===== src/rtl/ram8_pkg.sv =====
// ram8_pkg: shared constants and state encoding for the ram8 storage array.
//   WIDTH  - data word width, fixed by the 8-way 16-bit read mux.
//   DEPTH  - number of words, equal to the mux fan-in.
//   ADDR_W - word address width, log2(DEPTH).
//   state_e - controller states: IDLE (normal access) or SWEEP (bulk clear).
package ram8_pkg;

  localparam int WIDTH  = 16;
  localparam int DEPTH  = 8;
  localparam int ADDR_W = 3;

  typedef enum logic {
    IDLE  = 1'b0,
    SWEEP = 1'b1
  } state_e;

endpackage


===== src/rtl/ram8_if.sv =====
// ram8_if: bus bundle between a requester (master) and the ram8 array (slave).
//   in        - write data.
//   load      - write enable for word `address` (honoured only in IDLE).
//   address   - word select for both write and read.
//   clear     - request to zero all words (pulse or level).
//   out       - contents of word `address`, combinational.
//   busy      - high while a clear sweep is in progress.
//   dbg_state - controller state, for observation only.
//   dbg_ptr   - sweep pointer, for observation only.
// Handshake: there is no valid/ready pair. A load is accepted on any rising
// edge where busy=0 and clear=0; it is silently dropped otherwise. A clear is
// accepted on any rising edge where busy=0; busy then stays high for exactly
// eight cycles and clears made while busy are ignored.
interface ram8_if;
  import ram8_pkg::*;

  logic [WIDTH-1:0]  in;
  logic              load;
  logic [ADDR_W-1:0] address;
  logic              clear;
  logic [WIDTH-1:0]  out;
  logic              busy;
  state_e            dbg_state;
  logic [ADDR_W-1:0] dbg_ptr;

  modport master (
    output in, load, address, clear,
    input  out, busy, dbg_state, dbg_ptr
  );

  modport slave (
    input  in, load, address, clear,
    output out, busy, dbg_state, dbg_ptr
  );

endinterface


===== src/rtl/ram8_register16.sv =====
// ram8_register16: one 16-bit storage word with load enable and synchronous
// active-low reset.
//   i_clk   - rising-edge clock.
//   i_rst_n - synchronous active-low reset, clears the word to zero.
//   i_load  - capture i_d on the next rising edge.
//   i_d     - data to capture.
//   o_q     - stored word.
module ram8_register16
  import ram8_pkg::*;
(
  input  logic             i_clk,
  input  logic             i_rst_n,
  input  logic             i_load,
  input  logic [WIDTH-1:0] i_d,
  output logic [WIDTH-1:0] o_q
);

  logic [WIDTH-1:0] r_q;

  always_ff @(posedge i_clk) begin
    if (!i_rst_n) begin
      r_q <= '0;
    end else if (i_load) begin
      r_q <= i_d;
    end
  end

  assign o_q = r_q;

endmodule


===== src/rtl/ram8.sv =====
// ram8: eight-word by 16-bit storage array with a sequential bulk clear.
//   clk   - rising-edge clock.
//   rst_n - synchronous active-low reset; zeroes every word and aborts a sweep.
//   bus   - ram8_if slave: in/load/address/clear requests, out/busy results,
//           plus dbg_state/dbg_ptr for observing the controller.
// In IDLE a load writes `in` to word[address]. A clear moves to SWEEP, which
// zeroes one word per cycle from word 0 to word 7 and then returns to IDLE.
// Reads are combinational: out = word[address], with no write-through bypass.
module ram8
  import ram8_pkg::*;
(
  input  logic clk,
  input  logic rst_n,
  ram8_if.slave bus
);

  state_e            r_state;
  state_e            w_state_next;
  logic [ADDR_W-1:0] r_ptr;
  logic [ADDR_W-1:0] w_ptr_next;

  logic [DEPTH-1:0]  w_we;
  logic [WIDTH-1:0]  w_wdata;
  logic [WIDTH-1:0]  w_q [DEPTH];

  // State and sweep pointer registers.
  always_ff @(posedge clk) begin
    if (!rst_n) begin
      r_state <= IDLE;
      r_ptr   <= '0;
    end else begin
      r_state <= w_state_next;
      r_ptr   <= w_ptr_next;
    end
  end

  // Next-state logic plus the per-word write decode. In SWEEP the sweep
  // pointer owns the write port and user loads/clears are ignored; in IDLE
  // a clear wins over a load in the same cycle.
  always_comb begin
    w_state_next = r_state;
    w_ptr_next   = r_ptr;
    w_we         = '0;
    w_wdata      = bus.in;

    case (r_state)
      IDLE: begin
        if (bus.clear) begin
          w_state_next = SWEEP;
          w_ptr_next   = '0;
        end else if (bus.load) begin
          w_we[bus.address] = 1'b1;
        end
      end
      SWEEP: begin
        w_we[r_ptr] = 1'b1;
        w_wdata     = '0;
        // The 3-bit pointer wraps 7->0 on its own, so leaving SWEEP at 7
        // also leaves the pointer at 0 for the next sweep.
        w_ptr_next  = r_ptr + ADDR_W'(1);
        if (r_ptr == ADDR_W'(DEPTH - 1)) begin
          w_state_next = IDLE;
        end
      end
      default: begin
        w_state_next = IDLE;
        w_ptr_next   = '0;
      end
    endcase
  end

  for (genvar g = 0; g < DEPTH; g++) begin : g_word
    ram8_register16 u_reg (
      .i_clk   (clk),
      .i_rst_n (rst_n),
      .i_load  (w_we[g]),
      .i_d     (w_wdata),
      .o_q     (w_q[g])
    );
  end

  // 8-way 16-bit read select.
  assign bus.out       = w_q[bus.address];
  assign bus.busy      = (r_state == SWEEP);
  assign bus.dbg_state = r_state;
  assign bus.dbg_ptr   = r_ptr;

endmodule

===== src/flat_wrapper.sv =====
// flat-port wrapper written by rule: the top's interface ports become plain ports
module ram8_flat import ram8_pkg::*;
  (clk, rst_n, bus_in, bus_load, bus_address, bus_clear, bus_out, bus_busy, bus_dbg_state, bus_dbg_ptr);
  ram8_if bus_i ();
  input  logic clk;
  input  logic rst_n;
  input wire logic [$bits(bus_i.in)-1:0] bus_in;
  input wire logic [$bits(bus_i.load)-1:0] bus_load;
  input wire logic [$bits(bus_i.address)-1:0] bus_address;
  input wire logic [$bits(bus_i.clear)-1:0] bus_clear;
  output wire logic [$bits(bus_i.out)-1:0] bus_out;
  output wire logic [$bits(bus_i.busy)-1:0] bus_busy;
  output wire logic [$bits(bus_i.dbg_state)-1:0] bus_dbg_state;
  output wire logic [$bits(bus_i.dbg_ptr)-1:0] bus_dbg_ptr;
  assign bus_i.in = bus_in;
  assign bus_i.load = bus_load;
  assign bus_i.address = bus_address;
  assign bus_i.clear = bus_clear;
  assign bus_out = bus_i.out;
  assign bus_busy = bus_i.busy;
  assign bus_dbg_state = bus_i.dbg_state;
  assign bus_dbg_ptr = bus_i.dbg_ptr;
  ram8 u_core (.clk(clk), .rst_n(rst_n), .bus(bus_i));
endmodule

===== config.mk =====
export PLATFORM = asap7
export DESIGN_NAME = ram8_flat
export DESIGN_NICKNAME = d
export VERILOG_FILES = /design/src/rtl/ram8_pkg.sv /design/src/rtl/ram8_if.sv /design/src/rtl/ram8_register16.sv /design/src/rtl/ram8.sv /design/src/flat_wrapper.sv
export SDC_FILE = /design/constraint.sdc
export NUM_CORES = 1
export LEC_CHECK = 0
export BUFFER_PORTS_ARGS = -buffer_cell BUFx4_ASAP7_75t_R
export CORE_UTILIZATION = 50
export CORNER = WC
export CTS_BUF_LIST = BUFx8_ASAP7_75t_R
export DETAILED_ROUTE_END_ITERATION = 16
export GPL_ROUTABILITY_DRIVEN = 1
export PLACE_DENSITY = 0.74
export SYNTH_ARGS = -nofsm -noshare
export SYNTH_HDL_FRONTEND = slang
export SYNTH_SLANG_ARGS = --single-unit

===== constraint.sdc =====
# times in ps, capacitances in fF
create_clock -name clk -period 340 [get_ports clk]
set_input_delay 17 -clock clk [delete_from_list [all_inputs] [get_ports clk]]
set_output_delay 17 -clock clk [all_outputs]
set_load 10 [all_outputs]

# Word level (Yosys, flattened, before mapping)
# Index checks and enable logic that the tools add are counted.
# classes
n_addsub	1
magnitude_cmp	5
n_eq_ne	2
n_mux	16
bitwise_logic	2
n_reduce_logical	2
# op_table
cell	n
binary-select mux 16 bit (select 3 bit)	1
2-to-1 mux 16 bit	3
2-to-1 mux 8 bit	2
one-hot mux 8 bit (2 select lines)	1
< comparator 3 x 4 -> 1 bit, second input constant	2
demux 1 bit (select 3 bit)	2
>= comparator 3 x 1 -> 1 bit, second input constant	2
one-hot mux 3 bit (2 select lines)	1
>= comparator 4 bit, second input constant	1
2-to-1 mux 1 bit	4
inverter 3 -> 4 bit	1
adder 3 x 1 -> 3 bit, second input constant	1
== test 3 bit, second input constant	1
2-to-1 mux 3 bit	1
logical AND 1 bit	2
inequality test 2 bit, second input constant	1
one-hot mux 1 bit (2 select lines)	1
inverter 1 bit	1
# totals
ff_bits	132
input_bits	23
word_cells	38

# Depth between registers and ports, before layout
# Gate-level depths: netlist (run 1).
# logic_depth
depth_word	7
depth_mapped	6

# Hierarchy
# From an unflattened synthesis (run 1), not the netlist that was laid out.
# hier_totals
hier_cells	924
hier_area_um2	107.528
# modules_own_cells
mod	instances	cells_each	area_each_um2	seq_area_each_um2
ram8_register16	8	84	10.425	4.666
ram8	1	252	24.130	1.166

# Worst setup path before layout (run 1)
# OpenSTA, ideal clock, no wires.
# synth_timing
path_kind	register to register
startpoint	reg u_core.r_ptr[0], in the netlist u_core.bus.dbg_ptr[0]
endpoint	reg u_core.g_word[2].u_reg.r_q[12]
arrival_time_ps	348.6
t_required_ps	311.0
setup_slack_ps	-37.6
stages_incl_launch_ff	7
n_path_buf	2
period_less_slack_ps	377.6
path_cell_list	DFFHQNx1 > BUFx4f > INVx2 > OR4x1 > BUFx2 > AND4x1 > AO21x1
# synth_between
elab_chain_cells	5
elab_cells_between_ends	6
classes_between	order compare (2); mux (3); reduce/logical (1)
# synth_rtl
item	line	rtl
start, declared	ram8.sv:19	logic [ADDR_W-1:0] r_ptr;
start signal, assigned	ram8.sv:33	r_ptr <= w_ptr_next;
< comparator 3 x 4 -> 1 bit (not written as such) or >= comparator 3 x 1 -> 1 bit (tied branches)	ram8.sv:56	w_we[r_ptr] = 1'b1;
logical AND 1 bit (not written as such)	ram8.sv:56	
2-to-1 mux 1 bit (not written as such)	ram8.sv:56	
demux 1 bit (select 3 bit) (*)	ram8.sv:56	
one-hot mux 8 bit (2 select lines) (*)	ram8.sv:46	case (r_state)
end signal, assigned	ram8_register16.sv:24	r_q <= i_d;
end, declared	ram8_register16.sv:18	logic [WIDTH-1:0] r_q;
# Every way passes the cells marked *; elsewhere a longest branch is shown, timed or not.
# A chain may end at the register's enable or synchronous reset.

# Final worst setup path (run 1)
# layout_timing
startpoint	reg u_core.g_word[6].u_reg.r_q[3]
endpoint	out bus_out[3]
# layout_between
elab_chain_cells	3
# layout_rtl
item	line	rtl
start, declared	ram8_register16.sv:18	
start signal, assigned	ram8_register16.sv:24	
binary-select mux 16 bit (select 3 bit)	ram8.sv:83	assign bus.out = w_q[bus.address];
2-to-1 mux 16 bit (not written as such) (2 in series)	ram8.sv:83	
end, declared	flat_wrapper.sv:11	output wire logic [$bits(bus_i.out)-1:0] bus_out;
# No other way between the ends. The select of a mux whose other input is x is not followed.

==> results of run 1 <==
[stage by stage]
stage / setup slack [ps] / power, mW / hold slack, ps / util, %
global placement: -22.0 / 0.482 / 93.3 / 58.2
CTS: -70.5 / 0.786 / 14.1 / 62.0
floorplan: -24.4 / 0.447 / 34.2 / -
global route: -79.8 / 0.806 / 13.7 / 63.1
finish: -70.6 / 0.795 / 14.0 / 63.1
detailed placement: -24.3 / 0.483 / 93.4 / 58.2
[cells in the final DEF (no fill, tap or decap), types with 12 or more instances in the layout]
cell | netlist | final
AND2x2 | 55 | 52
AND3x1 | 116 | 113
AND4x1 | 18 | 17
AO21x1 | 137 | 137
AO32x1 | 27 | 27
BUFx2 | 45 | 66
BUFx3 | 9 | 26
BUFx4 | 0 | 25
BUFx6f | 6 | 67
BUFx8 | 0 | 18
DFFHQNx1 | 132 | 132
INVx1 | 132 | 132
NAND2x1 | 21 | 18
NOR2x1 | 29 | 29
OA211x2 | 32 | 32
OR4x1 | 12 | 12
[final cells by class]
type	count	area share [%]
Clock buffer	18	2.61
Clock inverter	14	1.22
Inverter	137	5.09
Multi-Input combinational cell	503	40.4
Sequential cell	132	31.9
Tap cell	102	2.47
Timing Repair Buffer	186	16.3
[cell families (layout without fill, tap and decap cells)]
logic type	Yosys count	count (layout)
xor gates and xnor gates	1	1
AOI/OAI and AO/OA	233	235
and+or+nand+nor	265	267
DFF	132	132
buffers and inverters	199	355
[registers in the layout, summed over array words and instances (netlist names)]
register,cells
u_core.bus.busy,1
u_core.g_word.u_reg.o_q,128
u_core.bus.dbg_ptr,3
[repair_timing]
| action | in CTS | in global routing |
|---|---|---|
| setup buffers | 20 | 8 |
| hold buffers | 1 | 0 |
| endpoints found under the setup margin | 102 | 134 |
| resized for setup | 45 | 26 |
| gates cloned | 1 | 6 |
| endpoints found under the hold margin | 1 | 0 |
| pin swaps | 52 | 27 |
[how the worst min path moves through the flow]
stage	to	slack, ps	depth (start not counted)
floorplan	u_core.bus.busy	34	1
global placement	u_core.bus.dbg_ptr[0]	93	2
finish	u_core.g_word[4].u_reg.o_q[2]	14	4
CTS	u_core.g_word[4].u_reg.o_q[7]	14	4
detailed placement	u_core.bus.dbg_ptr[0]	93	2
global route	u_core.g_word[4].u_reg.o_q[7]	14	4
[where the power goes]
part	switching [mW]	internal (mW)
Sequential	0.00179	0.367
Clock	0.157	0.157
Combinational	0.0631	0.0472
[worst reg2reg max path, stage delays in order, from the launching register on]
cell      delay, ps
DFFHQNx1        115
BUFx3            49
OR4x1            62
AND2x6           51
AND3x1           40
AO21x1           34
[routing by layer]
metal	vias up	track usage (%)	share of wire (%)
M1	3147	-	-
M2	4428	30.2	33
M3	795	26.1	48
M4	101	3.47	16
M5	2	3.23	3.2
M6	2	0	0
M7	-	0.114	0.072
==> results.md, run 1 <==
* Status: finished with violations
* Failing checks: negative setup slack
* M3 wire length at 1.33 mm
* PD cells at 6590 nW/um^2
* WP buf/inv at 1
* Post-synth top cells: 137 x AO21x1, 132 x DFFHQNx1, 132 x INVx1, 116 x AND3x1, 55 x AND2x2
* Filler cell count at 980
* Mapped Avg Cell Area at 0.117 um^2
* Top-level port count at 44
* Number of diodes at 0
* Final setup fails at 88
* Grt total ovfl at 0
* Area occupied by registers at 38.5 um^2
* Final Hold Fails at 0
* Simple-gate area share of the yosys netlist at 24.4%
* Crit share post-route at 121%
* Total die area at 254 um^2
* Crit path capture type: primary output
* Core Rows at 51
* Rel. slew slack at 66.6%
* Avg WL per Cell at 2.54 um
* Post-synth top area share at 39.5%
* Fraction of the mapped netlist area in adder cells at 0%
* Share of post-route cells with drive strength above 1 at 34.7%
* H-Tree Depth at 4
* Critical R2R Launch: u_core.bus.dbg_ptr[1]
* Final ANT Viol Nets at 0
* FMAX at 2.44 GHz
* Vias in the first global route at 7329
* Layout Nets at 1000
* Die Wd at 16.0 um
* Slowest cell on crit path: DFFHQNx1
* Starting Density at 50.9%
* Yosys top cell by area: DFFHQNx1
* Crit path to: bus_out[3]
* IO Port Bufs at 43
* TritonCTS clock tree: done
* First-pass GRT wire length at 3.97 mm
* Yosys cell types at 27
* Largest net degree at the start of global routing at 33
* Final non-filler cell total at 1092
* Required time at the worst-slack endpoint at 323 ps
* Synth Cell Area at 97.3 um^2
* Slew Viols, Final at 0
* GRT Total Usage at 13.0%
* Post-synthesis xor/xnor area fraction at 0.165%
* R2R Path End: u_core.g_word[7].u_reg.o_q[0]
* CTS buffer count at 17
* Area of the multi-input gates at 48.7 um^2
* Cell leakage power at 1820 nW
* Number of vias in the routed layout at 8475
* Gate Count Post-Synth at 830
* Clk_skew at 6.31 ps
* RSZ-0062 raised after global routing: yes
* DP Area at 111 um^2
* Largest cells by area after synthesis: DFFHQNx1 40%, AO21x1 12%, AND3x1 10%, INVx1 5.9%, AND2x2 4.9%
* Net Count, Synth at 853
* Area Growth Syn to Fin at 23.9%
* Maximum fanout along the worst path at 2
* WL M4 at 444 um
* Seq/Total Area, Yosys at 39.5%
* Hold path startpoint: bus_in[2]
* Post-route cell area at 121 um^2
* Data arrival, critical path at 394 ps
* Largest stage delay on the critical path at 86 ps
* Async set or reset register ratio after synthesis at 0%
* Max VDD drop at 2.94 mV
* Minimum clock period at 411 ps
* R2R Setup Slk at -18 ps
* #FFs+latches synth at 132
* WS Path Type: flip-flop to primary output
* Critical-path cell list: NOR2x1 > AO21x1 > AO32x1 > OR4x1 > BUFx6f
* Top delay family on crit path: simple AND/OR/NAND/NOR gates
* Core area at 191 um^2
* Placed cells at 1024
* Fin Setup TNS at -1300 ps
* Levels on crit path at 5
* Least-Margin Pin Slew at 107 ps
* Prevailing post-synth register cell: DFFHQNx1
* Total of max-cap violations at 0
* Worst setup path start: u_core.g_word[6].u_reg.o_q[3]
* Worst Hold Class: input pin to flip-flop
* Die Ht at 16.0 um
* Clk sinks at 132
* Max Buffers Root-to-Sink at 2
* Wire length on M2 at 908 um
* CTS clk-pin slew, worst paths at 25 ps
* First-pass iteration count of the detailed router at 4
* Detail Placement HPWL at 1.81 mm
* Root buf cell: BUFx8
* Initial drt markers at 211
* Vias/cell at 7.76
* Final setup margin at -70.6 ps
* Drc violations at 0
* Top-count cell post-synth: AO21x1
* CP startpoint kind: flip-flop
* DRT Wirelength at 2.77 mm
* Placer Congestion at 0.623
* Post-synthesis compound-gate area fraction at 24.3%
* Combinational family with the most area after synthesis: simple AND/OR/NAND/NOR gates
* R2R cell count at 5
* Synth Warn # at 1
* Clock Latency Late Sink at 91 ps
No activity file was read; power rests on OpenSTA's default activity.
==> run 2, diff against run 1 <==
--- a/config.mk
+++ b/config.mk
@@ -14,4 +14,6 @@
 export PLACE_DENSITY = 0.74
 export SYNTH_ARGS = -nofsm -noshare
 export SYNTH_HDL_FRONTEND = slang
+export SYNTH_HIERARCHICAL = 1
+export SYNTH_MINIMUM_KEEP_SIZE = 0
 export SYNTH_SLANG_ARGS = --single-unit
==> run 2 against run 1 <==
Net effect:
- the run still ends with negative setup slack unresolved
- total power increased by 4.9%
- sequential share of layout area decreased by 4.2 points
- fmax decreased by 4.5%
- worst hold slack improved by 6.6 ps
- first-iteration DRC count decreased by 25%
- sequential cell count unchanged
- critical path type unchanged
- clock-buffer cell count increased by 4
- cell area increased by 15%
- synthesized cell count increased by 11%
- non-clock buffer count increased by 4
==> results.md, run 2 <==
* WS Path Type: flip-flop to primary output
* CP startpoint kind: flip-flop
* Data arrival, critical path at 413 ps (+19 ps)
* Pre-CTS WS at -44.5 ps (-20.2 ps)
* Commonest non-fill, non-tap cell in the layout: INVx1
* H-Tree Depth at 4 (unchanged)
* Commonest cells after routing, fill and taps aside: 134 x INVx1, 133 x AND2x4, 132 x DFFHQNx1
* Max VDD drop at 2.76 mV (-6.0%)
* Final non-filler cell total at 1188 (+8.8%)
* Largest stage delay on the critical path at 81 ps (-5 ps)
* Avg WL per Cell at 2.18 um (-14%)
* GRT Total Usage at 10.8% (-2.2 points)
* Crit path capture type: primary output
* FMAX at 2.32 GHz (-4.5%)
* Cell leakage power at 2690 nW (+48%)
* Detail Placement HPWL at 1.49 mm (-18%)
* Share of post-route cells with drive strength above 1 at 57.2% (+22 points)
* Core Rows at 54 (+5.9%)
* First-pass iteration count of the detailed router at 4 (unchanged)
* TritonCTS clock tree: done
* Clock Latency Late Sink at 90 ps (about the same)
* Status: finished with violations
* Prevailing post-synth register cell: DFFHQNx1
* Largest cells by area after synthesis: DFFHQNx1 36%, AND2x2 16%, OA21x2 12%, NOR2x1 11%, INVx1 5.5%
* PD cells at 5990 nW/um^2 (-9.1%)
* CTS clk-pin slew, worst paths at 23 ps (-2 ps)
* CTS buffer count at 17 (unchanged)
* Area occupied by registers at 38.5 um^2 (unchanged)
* Filler cell count at 995 (+1.5%)
* Fin Setup TNS at -6078 ps (-4779 ps)
* Grt total ovfl at 0 (unchanged)
* Number of flip-flops in the largest register at 128 (unchanged)
* Final setup fails at 144 (+64%)
* Gate Count Post-Synth at 924 (+11%)
* Number of vias in the routed layout at 8091 (-4.5%)
* Clk_skew at 5.04 ps (-1.27 ps)
* IO Port Bufs at 43 (unchanged)
* Max Buffers Root-to-Sink at 2 (unchanged)
* DRT Wirelength at 2.59 mm (-6.6%)
* Mapped Avg Cell Area at 0.116 um^2 (-0.77%)
* Drc violations at 0 (unchanged)
* Synth Warn # at 41 (+40)
* Starting Density at 50.4% (-0.54 points)
* First-pass GRT wire length at 3.79 mm (-4.4%)
* Post-synth top area share at 35.8% (-3.7 points)
* Seq/Total Area, Yosys at 35.8% (-3.7 points)
* Total of max-cap violations at 0 (unchanged)
* Yosys top cell by area: DFFHQNx1
* Number of diodes at 0 (unchanged)
* Final setup margin at -90.2 ps (-19.5 ps)
* Top-count cell post-synth: AND2x2
* Synth Cell Area at 108 um^2 (+10%)
* Rel. slew slack at 56.4% (-10 points)
* Crit share post-route at 127% (+5.7 points)
* Final Hold Fails at 0 (unchanged)
* Minimum clock period at 430 ps (+19.5 ps)
* Core area at 213 um^2 (+12%)
* Placed cells at 1106 (+8.0%)
* Clk sinks at 132 (unchanged)
* Maximum fanout along the worst path at 2 (unchanged)
* Worst Hold Class: input pin to flip-flop
* Slowest cell on crit path: DFFHQNx1
* Vias/cell at 6.81 (-12%)
* Root buf cell: BUFx8
* RSZ-0062 raised after global routing: yes
* Async set or reset register ratio after synthesis at 0% (unchanged)
* Layout Nets at 1090 (+9.0%)
* #FFs+latches synth at 132 (unchanged)
* Total die area at 278 um^2 (+9.1%)
* Die Ht at 16.7 um (+4.5%)
* Top-level port count at 44 (unchanged)
* Failing checks: negative setup slack
* Placer Congestion at 0.547 (-12%)
* Area of the multi-input gates at 65.1 um^2 (+34%)
* Yosys cell types at 22 (-19%)
* Least-Margin Pin Slew at 139 ps (+32.7 ps)
* Initial drt markers at 159 (-25%)
* Die Wd at 16.7 um (+4.5%)
* Final core area utilization at 65.2% (+2.1 points)
* Net Count, Synth at 947 (+11%)
* Required time at the worst-slack endpoint at 323 ps (about the same)
* Critical-path cell list: INVx1 > OR2x2 > OA211x2 > AO21x1 > AO221x1 > BUFx6f
* Slew Viols, Final at 0 (unchanged)
* Area Growth Syn to Fin at 29.3%
* Largest net degree at the start of global routing at 41 (+24%)
* Vias in the first global route at 7313 (-0.22%)
* Final ANT Viol Nets at 0 (unchanged)
* Post-synth top cells: 199 x AND2x2, 136 x INVx1, 132 x DFFHQNx1, 131 x NOR2x1, 130 x OA21x2
[run 2: cell count changes after synthesis, moves of 10 or more]
cell     change
OA211x2     -21
AO21x1      -85
NOR2x1     +102
AND3x1     -107
OA21x2     +124
AND4x1      -14
BUFx6f      +11
AO21x2      -10
AND2x2     +144
NAND2x1     -19
[run 2: what timing repair did]
| action | CTS | global route |
|---|---|---|
| hold buffers | 0 | 0 |
| setup endpoints to repair | 147 | 147 |
| cloned | 14 | 5 |
| resized for setup | 152 | 52 |
| setup buffers | 21 | 16 |
| pin swaps | 55 | 25 |
[run 2: worst paths after layout]
path	startpoint	end	slack, ps	cells past startpoint
worst max register to register	u_core/bus.busy	u_core/g_word[0].u_reg/o_q[7]	-56	6
worst min-delay path	rst_n	u_core/bus.busy	21	2
worst min register to register	u_core/g_word[0].u_reg/o_q[5]	u_core/g_word[0].u_reg/o_q[5]	110	2
worst max-delay path	u_core/g_word[6].u_reg/o_q[0]	bus_out[0]	-90	6
[run 2: stage by stage]
step | area [um^2] | hold slack (ps) | power (mW)
4_1_cts | 136 | 16.3 | 0.829
5_1_grt | 139 | 18.5 | 0.850
6_report | 139 | 20.7 | 0.834
3_3_place_gp | 122 | 108 | 0.503
2_1_floorplan | 113 | 19.9 | 0.475
3_5_place_dp | 122 | 108 | 0.503
[run 2: power breakdown]
part           switching [mW]  total [mW]  internal (mW)
Combinational          0.0718       0.136         0.0615
Clock                   0.141       0.319          0.178
Sequential            0.00532       0.379          0.373
[run 2: logic make-up (layout without fill, tap and decap cells)]
| family | Yosys count | count (layout) | synth area share, % |
|---|---|---|---|
| flip-flops | 132 | 132 | 35.8 |
| AO/OA/AOI/OAI | 226 | 226 | 21.7 |
| AND/OR/NAND/NOR | 363 | 363 | 29.6 |
| XOR/XNOR | 1 | 1 | 0.149 |
| buffers and inverters | 202 | 358 | 12.8 |
[run 2: area by class of cell]
cell class                      count  share of cell area [%]
Multi-Input combinational cell    590                    46.8
Timing Repair Buffer              190                    15.6
Clock inverter                     10                   0.482
Tap cell                          108                    2.26
Sequential cell                   132                    27.7
Inverter                          136                    4.36
Clock buffer                       22                    2.77
[run 2: layer usage]
layer  wire length, um  GRT usage [%]
M2                1040           26.0
M3                1270           21.3
M4                 257           3.43
M5                  24           1.61
M6                   0              0
M7                   0              0
[run 2: critical path, delay by kind of cell (launching register included)]
family	cells	cell delay [ps]
AO/OA/AOI/OAI	3	147
flip-flops	1	81
buffers and inverters	2	58
AND/OR/NAND/NOR	1	34
==> run 3, diff against run 2 <==
--- a/config.mk
+++ b/config.mk
@@ -11,7 +11,7 @@
 export CTS_BUF_LIST = BUFx8_ASAP7_75t_R
 export DETAILED_ROUTE_END_ITERATION = 16
 export GPL_ROUTABILITY_DRIVEN = 1
-export PLACE_DENSITY = 0.74
+export PLACE_DENSITY = 0.71
 export SYNTH_ARGS = -nofsm -noshare
 export SYNTH_HDL_FRONTEND = slang
 export SYNTH_HIERARCHICAL = 1
==> constraint.sdc (replaced) <==
# times in ps, capacitances in fF
create_clock -name clk -period 410 [get_ports clk]
set_input_delay 20.5 -clock clk [delete_from_list [all_inputs] [get_ports clk]]
set_output_delay 20.5 -clock clk [all_outputs]
set_load 10 [all_outputs]
==> run 3 against run 2 <==
Net effect:
- the flow still finishes with violations (negative setup slack)
- first-iteration DRC count down 48%
- total power down 23%
- non-clock buffer count down 77
- critical path type unchanged
- critical endpoint unchanged
==> results.md, run 3 (synthesis results as in run 2) <==
* M3 wire length at 978 um (-23%)
* Core Rows at 54 (unchanged)
* Final setup margin at -21.6 ps (+68.5 ps)
* Total die area at 278 um^2 (unchanged)
* Vias/cell at 6.44 (-5.4%)
* Crit share post-route at 105%
* Area Growth Syn to Fin at 10.5%
* IO Port Bufs at 43 (unchanged)
* R2R cell count at 5 (-1)
* Root buf cell: BUFx8
* TritonCTS clock tree: done
* Placer Congestion at 0.540 (-1.4%)
* Rel. slew slack at 45.6% (-11 points)
* Status: finished with violations
* Final ANT Viol Nets at 0 (unchanged)
* DP Area at 112 um^2 (-8.4%)
* Avg WL per Cell at 1.85 um (-15%)
* Clock Latency Late Sink at 91 ps (about the same)
* Share of post-route cells with drive strength above 1 at 50.8% (-6.4 points)
* Hold path startpoint: bus_clear
* FMAX at 2.32 GHz
* Drc violations at 0 (unchanged)
* Area of the multi-input gates at 55.4 um^2 (-15%)
* Cts hold-fix bufs at 0 (unchanged)
* WL M4 at 146 um (-43%)
* R2R Path End: u_core/g_word[7].u_reg/o_q[13]
* Total of max-cap violations at 0 (unchanged)
* Layout Nets at 1013 (-7.1%)
* Maximum fanout along the worst path at 2 (unchanged)
* Initial drt markers at 83 (-48%)
* Slew Viols, Final at 0 (unchanged)
* Commonest cells after routing, fill and taps aside: 199 x AND2x2, 132 x INVx1, 131 x NOR2x1, 131 x DFFHQNx1, 130 x OA21x2
* CTS clk-pin slew, worst paths at 24 ps (about the same)
* Worst Hold Class: input pin to flip-flop
* Final core area utilization at 55.7% (-9.5 points)
* Final setup fails at 11 (-92%)
* GRT Total Usage at 9.08% (-1.7 points)
* Top-level port count at 44 (unchanged)
* Filler cell count at 1143 (+15%)
* R2R Setup Slk at 26 ps (+82 ps)
* Clk sinks at 132 (unchanged)
* Minimum clock period at 432 ps
* CTS buffer count at 17 (unchanged)
* Number of flip-flops in the largest register at 128 (unchanged)
* Wire length on M2 at 910 um (-13%)
* Clk_skew at 6.28 ps (+1.24 ps)
* CP startpoint kind: flip-flop
* Crit path capture type: primary output
* First-pass iteration count of the detailed router at 3 (-1)
* Core area at 213 um^2 (unchanged)
* Hold Path Cell Cnt at 4 (+2)
* Required time at the worst-slack endpoint at 390 ps (+67 ps)
* Number of vias in the routed layout at 7157 (-12%)
* RSZ-0062 raised after global routing: yes
* First-pass GRT wire length at 3.26 mm (-14%)
* Max VDD drop at 2.22 mV (-20%)
* Failing checks: negative setup slack
* Area occupied by registers at 38.5 um^2 (about the same)
* WS Path Type: flip-flop to primary output
* Overall Power at 0.644 mW (-23%)
* Commonest non-fill, non-tap cell in the layout: AND2x2
* Starting Density at 50.4% (unchanged)
* Die Wd at 16.7 um (unchanged)
* Post-route cell area at 119 um^2 (-15%)
* Detail Placement HPWL at 1.38 mm (-7.2%)
* Critical R2R Launch: u_core/bus.busy
* Worst setup path start: u_core/g_word[6].u_reg/o_q[0]
* H-Tree Depth at 4 (unchanged)
* Max Buffers Root-to-Sink at 2 (unchanged)
* Least-Margin Pin Slew at 174 ps (+34.7 ps)
* PD cells at 5420 nW/um^2 (-9.6%)
* Number of diodes at 0 (unchanged)
* Final Hold Fails at 0 (unchanged)
* Cell leakage power at 2010 nW (-26%)
* Grt total ovfl at 0 (unchanged)
* DRT Wirelength at 2.05 mm (-21%)
* Hold path endpoint: u_core/bus.busy
* Die Ht at 16.7 um (unchanged)
* Vias in the first global route at 6514 (-11%)
* Data arrival, critical path at 411 ps (-2 ps)
* Largest net degree at the start of global routing at 52 (+27%)
-- run 3: routing by layer --
layer / part of all wire (%) / up-vias / track usage (%)
M4: 7.1 / 29 / 2.70
M3: 48 / 280 / 17.9
M2: 44 / 3811 / 22.1
M7: 0 / - / 0
M5: 0.93 / 0 / 1.44
M1: - / 3037 / -
M6: 0 / 0 / 0
-- run 3: report_power, final --
group,switching [mW],internal (mW),leakage [nW]
clock network,0.121,0.126,75.0
registers,0.00418,0.309,335
logic,0.0463,0.0343,1600
-- run 3: worst max-delay path by stage --
stage	endpoint	slack, ps	depth (start not counted)
floorplan	u_core/g_word[2].u_reg/o_q[10]	4	7
global placement	u_core/g_word[7].u_reg/o_q[13]	15	5
detailed placement	u_core/g_word[7].u_reg/o_q[13]	11	5
CTS	bus_out[0]	-28	6
global route	bus_out[7]	-32	6
finish	bus_out[0]	-22	6
-- run 3: layout make-up --
class,instances,share of cell area (%)
clock inverter,14,0.883
sequential,132,32.4
timing repair buffer,113,9.72
multi-input combinational,590,46.6
inverter,136,5.07
clock buffer,18,2.65
tap,108,2.65
-- run 3: timing repair --
| item | CTS | global route |
|---|---|---|
| pin swaps | 2 | 4 |
| setup endpoints to repair | 16 | 24 |
| resized for setup | 27 | 6 |
| setup buffers | 15 | 15 |
-- run 3: stage by stage --
step                      instances  setup TNS [ps]  setup slack [ps]  hold slack (ps)
after floorplan                 924               0              4.20             23.4
after global placement         1049               0              15.0              108
after detailed placement       1049               0              11.3              108
after CTS                      1096            -203             -27.9             13.5
after global routing           1111            -315             -32.2             18.6
final                          1111            -162             -21.6             15.8
-- run 3: worst max-delay path, stage by stage (launching register included) --
cell	delay, ps
DFFHQNx1	84
INVx1	19
OR2x2	35
OA211x2	54
AO21x1	34
AO221x1	54
BUFx6f	40
